==> src/rtl/johnson_phase_monitor.sv <==
// Phase monitor for a 4-bit Johnson counter: decodes phase, checks step legality, tracks lock/revolutions/errors.
// Optional build macro JPM_STALL_EN: when defined, a repeated sample (stall) is treated as legal.
module johnson_phase_monitor #(
    parameter int LOCK_N = 4,
    parameter int REV_W  = 8,
    parameter int ERR_W  = 4
) (
    input  logic             clk,
    input  logic             i,
    input  logic [3:0]       q,
    input  logic             err_clr,
    output logic [2:0]       phase,
    output logic [7:0]       phase_oh,
    output logic             valid,
    output logic             rev_tick,
    output logic [REV_W-1:0] rev_cnt,
    output logic             illegal,
    output logic             err,
    output logic [ERR_W-1:0] err_cnt
);

    // state  | meaning
    // ACQ    | counting consecutive successor steps toward lock
    // LOCKED | sequence tracked, phase outputs valid
    // ERROR  | one-cycle penalty after a violation, then back to ACQ
    typedef enum logic [1:0] {ACQ, LOCKED, ERROR} state_t;

    localparam logic [3:0] LOCK_LAST = 4'(LOCK_N - 1);

    state_t     state;
    logic [3:0] q_p;
    logic [3:0] good_cnt;
    logic       first_smp;

    logic [3:0] q_dec, p_dec;
    logic       is_illegal, is_stall, is_succ, stall_bad, violation;
    logic [ERR_W-1:0] err_cnt_inc;

    // returns {legal, phase}
    function automatic logic [3:0] decode(input logic [3:0] c);
        case (c)
            4'b0000: decode = 4'b1_000;
            4'b1000: decode = 4'b1_001;
            4'b1100: decode = 4'b1_010;
            4'b1110: decode = 4'b1_011;
            4'b1111: decode = 4'b1_100;
            4'b0111: decode = 4'b1_101;
            4'b0011: decode = 4'b1_110;
            4'b0001: decode = 4'b1_111;
            default: decode = 4'b0_000;
        endcase
    endfunction

    always_comb begin
        q_dec      = decode(q);
        p_dec      = decode(q_p);
        is_illegal = !q_dec[3];
        is_stall   = !is_illegal && (q == q_p);
        is_succ    = !is_illegal && p_dec[3] && (q_dec[2:0] == p_dec[2:0] + 3'd1);
`ifdef JPM_STALL_EN
        stall_bad  = 1'b0;
`else
        // the very first sample after reset compares against the reset value of q_p
        stall_bad  = is_stall && !first_smp;
`endif
        violation  = is_illegal || stall_bad || (!is_stall && !is_succ);
        err_cnt_inc = (&err_cnt) ? err_cnt : err_cnt + ERR_W'(1);
    end

    always_ff @(posedge clk) begin
        if (!i) begin
            state     <= ACQ;
            q_p       <= 4'b0000;
            good_cnt  <= 4'd0;
            first_smp <= 1'b1;
            phase     <= 3'd0;
            phase_oh  <= 8'h00;
            valid     <= 1'b0;
            rev_tick  <= 1'b0;
            rev_cnt   <= '0;
            illegal   <= 1'b0;
            err       <= 1'b0;
            err_cnt   <= '0;
        end else begin
            q_p       <= q;
            first_smp <= 1'b0;
            illegal   <= is_illegal;
            rev_tick  <= 1'b0;
            if (err_clr) begin
                err     <= 1'b0;
                err_cnt <= '0;
            end
            case (state)
                ACQ: begin
                    valid    <= 1'b0;
                    phase    <= 3'd0;
                    phase_oh <= 8'h00;
                    if (is_succ) begin
                        if (good_cnt == LOCK_LAST) begin
                            state    <= LOCKED;
                            good_cnt <= 4'd0;
                            valid    <= 1'b1;
                            phase    <= q_dec[2:0];
                            phase_oh <= 8'h01 << q_dec[2:0];
                        end else begin
                            good_cnt <= good_cnt + 4'd1;
                        end
                    end else if (!is_stall || stall_bad) begin
                        good_cnt <= 4'd0;
                    end
                end
                LOCKED: begin
                    if (violation) begin
                        state    <= ERROR;
                        valid    <= 1'b0;
                        phase    <= 3'd0;
                        phase_oh <= 8'h00;
                        err      <= 1'b1;
                        err_cnt  <= err_clr ? ERR_W'(1) : err_cnt_inc;
                    end else begin
                        phase    <= q_dec[2:0];
                        phase_oh <= 8'h01 << q_dec[2:0];
                        if (is_succ && q_p == 4'b0001) begin
                            rev_tick <= 1'b1;
                            rev_cnt  <= rev_cnt + REV_W'(1);
                        end
                    end
                end
                ERROR: begin
                    state    <= ACQ;
                    good_cnt <= 4'd0;
                end
                default: state <= ACQ;
            endcase
        end
    end

endmodule

==> config.mk <==
export PLATFORM = asap7
export DESIGN_NAME = johnson_phase_monitor
export DESIGN_NICKNAME = d
export VERILOG_FILES = /design/src/rtl/johnson_phase_monitor.sv
export SDC_FILE = /design/constraint.sdc
export NUM_CORES = 1
export LEC_CHECK = 0
export ABC_AREA = 1
export BUFFER_PORTS_ARGS = -buffer_cell BUFx2_ASAP7_75t_R
export CORE_MARGIN = 1
export CORE_UTILIZATION = 63
export CORNER = WC
export DETAILED_ROUTE_END_ITERATION = 7
export PLACE_DENSITY_LB_ADDON = 0.1
export SYNTH_ARGS = -nofsm -noshare
export SYNTH_HDL_FRONTEND = slang
export SYNTH_SLANG_ARGS = --single-unit
==> constraint.sdc <==
# times in ps, capacitances in fF
create_clock -name clk -period 1145 [get_ports clk]
set_input_delay 343.5 -clock clk [delete_from_list [all_inputs] [get_ports clk]]
set_output_delay 343.5 -clock clk [all_outputs]
set_load 5 [all_outputs]
==> results of run 1 <==
-- cell usage in the layout, fill, tap and decap left out, types with 2 or more instances in the layout --
cell type / n
XOR2x2: 12
INVx2: 4
NOR3x1: 3
NAND3x1: 21
AND3x1: 4
AND2x2: 14
NAND2x1: 32
OR3x1: 2
BUFx2: 41
OAI21x1: 15
XNOR2x2: 7
NAND2x2: 5
DFFHQNx1: 42
NOR2x2: 7
INVx3: 3
AO21x1: 7
AOI21x1: 34
NOR2x1: 29
OA21x2: 2
INVx1: 55
NAND3x2: 2
-- final cells by class --
class / instances / area [um^2]
well taps: 58 / 1.69
fillers: 356 / 18.9
inverters: 62 / 2.87
flip-flops and latches: 42 / 12.2
multi-input cells: 200 / 23.4
repair buffers: 34 / 2.48
clock buffers: 7 / 0.510
clock inverters: 1 / 0.0729
-- routing by layer --
layer | track usage | routed length, um | vias up | share of wire
M1 | - | - | 1025 | -
M6 | 0 | 0 | 0 | 0
M4 | 0.0234 | 30 | 21 | 0.055
M5 | 0.0154 | 11 | 0 | 0.020
M2 | 0.165 | 229 | 1251 | 0.42
M3 | 0.151 | 277 | 66 | 0.50
M7 | 0 | 0 | - | 0
-- final timing paths --
kind	depth (start not counted)	startpoint	slack (ps)	to
setup / recovery	13	q[2]	347	rev_cnt[0]$_SDFFE_PN0P_
hold / removal	1	err$_SDFF_PN0_	78	err$_SDFF_PN0_
setup reg to reg	8	state[1]$_SDFFE_PN0P_	511	phase_oh[6]$_SDFFE_PN0P_
hold reg to reg	1	err$_SDFF_PN0_	78	err$_SDFF_PN0_
-- worst max-delay path, cell delays in order --
cell and delay [ps]:
BUFx2 61, INVx3 36, NAND3x2 48, AOI21x1 28, INVx2 16, AOI21x1 21, INVx2 15, AOI21x1 29
AOI21x1 62, NOR2x2 69, NAND2x2 69, OAI21x1 36, NOR2x2 18
-- kinds of logic (layout without fill, tap and decap cells) --
group           after synthesis  count (layout)  synth area share
compound gates               60              60             0.171
xor+xnor                     19              19            0.0761
buf+inv                      74             104             0.109
flops                        42              42             0.306
simple gates                121             121             0.338
-- sequential cells by signal, summed over array words and instances, names as in the netlist --
| name | flops |
|---|---|
| err | 1 |
| err_cnt | 4 |
| first_smp | 1 |
| good_cnt | 4 |
| illegal | 1 |
| p_dec | 4 |
| phase | 3 |
| phase_oh | 8 |
| q_p | 4 |
| rev_cnt | 8 |
| rev_tick | 1 |
| state | 2 |
| valid | 1 |
-- report_power, final --
part / switching [uW] / total [uW] / leakage, uW / internal [uW]
Clock: 10.9 / 16.1 / 0.00766 / 5.13
Combinational: 5.99 / 9.56 / 0.400 / 3.18
Sequential: 0.393 / 34.9 / 0.109 / 34.4
-- stage by stage --
step           cell area [um^2]  instances
2_1_floorplan              40.0        316
3_3_place_gp               42.7        396
3_5_place_dp               42.7        396
4_1_cts                    43.3        404
5_1_grt                    43.3        404
6_report                   43.3        404
==> flow_metrics.env, run 1 <==
export IMPL_die_w_um=9.97
export IMPL_grt_pass1_vias=2329
export IMPL_cts_sinks=42
export IMPL_period_needed_ps=798
export IMPL_max_vdd_ir_drop_mv=0.468
export IMPL_cts_path_max_buffers=2
export IMPL_max_cap_violations=0
export IMPL_synth_largest_area_cell="DFFHQNx1"
export IMPL_timing_worst_setup_path_type="in2reg"
export IMPL_first_pass_iters=3
export IMPL_synthCells=316
export IMPL_p_leak_uw=0.516
export IMPL_cts_max_level=2
export IMPL_clk_latency_ps=81
export IMPL_worstPathArrival_ps=856
export IMPL_avgRoutedWirePerCell_um=1.36
export IMPL_setup_slack_ps=347
export IMPL_synth_most_common_cell="INVx1"
export IMPL_syn_area_per_cell_um2=0.127
export IMPL_core_um2=62.2
export IMPL_cts_buffers=5
export IMPL_io_buffer_count=33
export IMPL_final_nets=352
export IMPL_first_iter_violations=30
export IMPL_cp_end_kind="flop"
export IMPL_worstMarginPinSlew_ps=225
export IMPL_timing_final_crit_share=0.697
export IMPL_grt_pass1_wl_um=965
export IMPL_die_h_um=9.97
export IMPL_cts_clk_slew_worst_paths_ps=55
export IMPL_fin_util=0.696
export IMPL_ys_seq_elements=42
export IMPL_critPathLaunchType="input pin"
export IMPL_fin_hold_ws_ps=77.8
export IMPL_syn_nets=323
export IMPL_area_growth_syn_to_layout_pct=8.12
export IMPL_cts_root_buf="BUFx2"
export IMPL_seq_area_frac_synth=0.306
export IMPL_final_layout_size_suffix_gt1_frac=0.286
export IMPL_place_detailed_hpwl_um=440
export IMPL_synth_area_um2=40.0
export IMPL_finalPower_uw=60.5
export IMPL_slew_violations=0
export IMPL_final_antenna_net_count=0
export IMPL_cts_resized=0
export IMPL_finClkSkew_ps=8.46
export IMPL_power_density_nw_per_um2=1400
export IMPL_synth_main_ff_cell="DFFHQNx1"
export IMPL_finalWirelength_um=549
export IMPL_diodes=0
export IMPL_rsz0062_at_grt="no"
export IMPL_status="complete, no violations"
export IMPL_hold_path_class="reg2reg"
export IMPL_postCtsSetupRepairBufs=0
export IMPL_required_ps=1203
export IMPL_ys_top_cells_by_count="INVx1, DFFHQNx1, AOI21x1"
export IMPL_hold_violations=0
export IMPL_grt_total_usage=0.0735
export IMPL_fmaxAchievable_mhz=1250
export IMPL_grt_max_degree=26
export IMPL_start_util=0.644
export IMPL_slew_headroom=0.298
export IMPL_via_per_inst=5.85
export IMPL_crit_fanout=10
export IMPL_vias=2363
export IMPL_synth_area_top_cells="DFFHQNx1, AOI21x1, NAND3x1"
export IMPL_gp_congestion=0.515
export IMPL_synth_top_area_share=0.306
export IMPL_ctsHoldBuffers=0
export IMPL_drc=0
export IMPL_ys_async_sr_fraction=0
export IMPL_yosysWarnings=1
export IMPL_place_ws_ps=258
export IMPL_cts_tree="done"
export IMPL_synthDistinctLibCells=28
export IMPL_setup_tns_ps=0
export IMPL_die_area_um2=99.4
export IMPL_setup_viol=0
export IMPL_overflow=0
export IMPL_io_pins=34
export IMPL_rows=29
Power figures use the tool's default switching activity.
==> run 2, diff against run 1 <==
--- a/config.mk
+++ b/config.mk
@@ -8,7 +8,7 @@
 export ABC_AREA = 1
 export BUFFER_PORTS_ARGS = -buffer_cell BUFx2_ASAP7_75t_R
 export CORE_MARGIN = 1
-export CORE_UTILIZATION = 63
+export CORE_UTILIZATION = 53
 export CORNER = WC
 export DETAILED_ROUTE_END_ITERATION = 7
 export PLACE_DENSITY_LB_ADDON = 0.1
==> constraint.sdc (replaced) <==
# times in ps, capacitances in fF
create_clock -name clk -period 730 [get_ports clk]
set_input_delay 219 -clock clk [delete_from_list [all_inputs] [get_ports clk]]
set_output_delay 219 -clock clk [all_outputs]
set_load 5 [all_outputs]
==> flow_metrics.env, run 2 (synthesis results as in run 1) <==
export IMPL_cpMaxStageDelayCell="BUFx2"
export IMPL_hold_path_class="reg2reg"
export IMPL_cts_path_max_buffers=2
export IMPL_start_util=0.554
export IMPL_timing_final_crit_share=0.835
export IMPL_layout_common_cells="INVx1, BUFx2, DFFHQNx1"
export IMPL_die_h_um=10.7
export IMPL_power_density_nw_per_um2=2160
export IMPL_vias=2312
export IMPL_first_iter_violations=30
export IMPL_rsz0062_at_grt="no"
export IMPL_clk_latency_ps=81
export IMPL_finClkSkew_ps=7.88
export IMPL_worstRegToRegCells=11
export IMPL_worstPathArrival_ps=662
export IMPL_max_cap_violations=0
export IMPL_period_needed_ps=609
export IMPL_cts_sinks=42
export IMPL_final_antenna_net_count=0
export IMPL_cp_depth=14
export IMPL_wl_m4_um=30
export IMPL_m2Wirelength_um=249
export IMPL_area_growth_syn_to_layout_pct=9.50
export IMPL_cp_common_cell="AOI21x1"
export IMPL_grt_max_degree=24
export IMPL_slew_violations=0
export IMPL_regArea_um2=12.2
export IMPL_rows=31
export IMPL_avgRoutedWirePerCell_um=1.37
export IMPL_finalWirelength_um=569
export IMPL_fillers=416
export IMPL_worstMarginPinSlew_ps=214
export IMPL_setup_viol=0
export IMPL_postCtsSetupRepairBufs=0
export IMPL_dr_wl_m3_um=268
export IMPL_diodes=0
export IMPL_status="complete, no violations"
export IMPL_grt_total_usage=0.0673
export IMPL_timing_worst_setup_path_type="in2reg"
export IMPL_cts_tree="done"
export IMPL_io_buffer_count=33
export IMPL_slew_headroom=0.330
export IMPL_max_vdd_ir_drop_mv=0.762
export IMPL_die_area_um2=114
export IMPL_slowest_delay_ps=60
export IMPL_grt_pass1_wl_um=996
export IMPL_fmaxAchievable_mhz=1640
export IMPL_crit_chain="BUFx2, INVx3, NAND3x2, AOI21x1, INVx2, AOI21x1, INVx2, AOI21x1, AOI21x1, BUFx2, NAND2x2, NOR2x1, INVx1, AOI21x1"
export IMPL_first_pass_iters=3
export IMPL_cts_max_level=2
export IMPL_setup_tns_ps=0
export IMPL_drc=0
export IMPL_grt_pass1_vias=2330
export IMPL_io_pins=34
export IMPL_crit_fanout=9
export IMPL_overflow=0
export IMPL_cts_clk_slew_worst_paths_ps=56
export IMPL_final_common_cell="INVx1"
export IMPL_cp_end_kind="flop"
export IMPL_place_detailed_hpwl_um=446
export IMPL_gp_congestion=0.512
export IMPL_fin_hold_ws_ps=77.9
export IMPL_p_leak_uw=0.528
export IMPL_via_per_inst=5.58
export IMPL_critPathLaunchType="input pin"
export IMPL_core_um2=72.3
export IMPL_cts_resized=0
export IMPL_reg_largest_list="phase_oh (8), rev_cnt (8)"
export IMPL_die_w_um=10.7
export IMPL_cts_buffers=5
export IMPL_final_layout_size_suffix_gt1_frac=0.298
export IMPL_min_path_cells=1
export IMPL_cts_root_buf="BUFx2"
export IMPL_required_ps=783
export IMPL_multi_input_area_um2=23.4
export IMPL_critPathTopFamily="buffers and inverters"
export IMPL_path_buf_inv=6
export IMPL_ctsHoldBuffers=0
export IMPL_final_nets=358
export IMPL_hold_violations=0
run 2: cell types whose count changed in the layout (fill, tap and decap cells not counted):
cell | previous run | this run
BUFx2 | 41 | 47
run 2: power by group:
part	switching (uW)	leakage, uW	internal (uW)
logic	9.33	0.411	5.12
clock network	17.1	0.00766	8.05
registers	0.640	0.109	53.9
run 2: layer usage:
metal	share of wire	up-vias	GRT usage
M6	0	0	0
M2	0.44	1186	0.152
M7	0	-	0
M3	0.47	66	0.135
M1	-	1037	-
M5	0.037	0	0.0195
M4	0.053	23	0.0206
run 2: final timing paths:
kind	start	end	slack (ps)
hold reg to reg	err$_SDFF_PN0_	err$_SDFF_PN0_	78
hold / removal	err$_SDFF_PN0_	err$_SDFF_PN0_	78
setup / recovery	q[2]	err_cnt[0]$_SDFFE_PN0P_	121
setup reg to reg	p_dec[1]$_DFF_P_	err_cnt[0]$_SDFFE_PN0P_	218
run 2: stage by stage:
step	total power (uW)	instances	setup slack, ps	area [um^2]	utilization
3_5_place_dp	71.9	406	33.6	43.3	0.598
6_report	94.7	414	121	43.8	0.606
2_1_floorplan	71.2	316	57.5	40.0	-
4_1_cts	95.6	414	119	43.8	0.606
5_1_grt	97.7	414	101	43.8	0.606
3_3_place_gp	71.9	406	38.6	43.3	0.598
run 2: final cells by class:
| type | count | share of cell area |
|---|---|---|
| clock buffer | 7 | 0.0116 |
| clock inverter | 1 | 0.00166 |
| inverter | 62 | 0.0655 |
| multi-input combinational | 200 | 0.534 |
| sequential | 42 | 0.279 |
| tap | 62 | 0.0412 |
| timing repair buffer | 40 | 0.0665 |
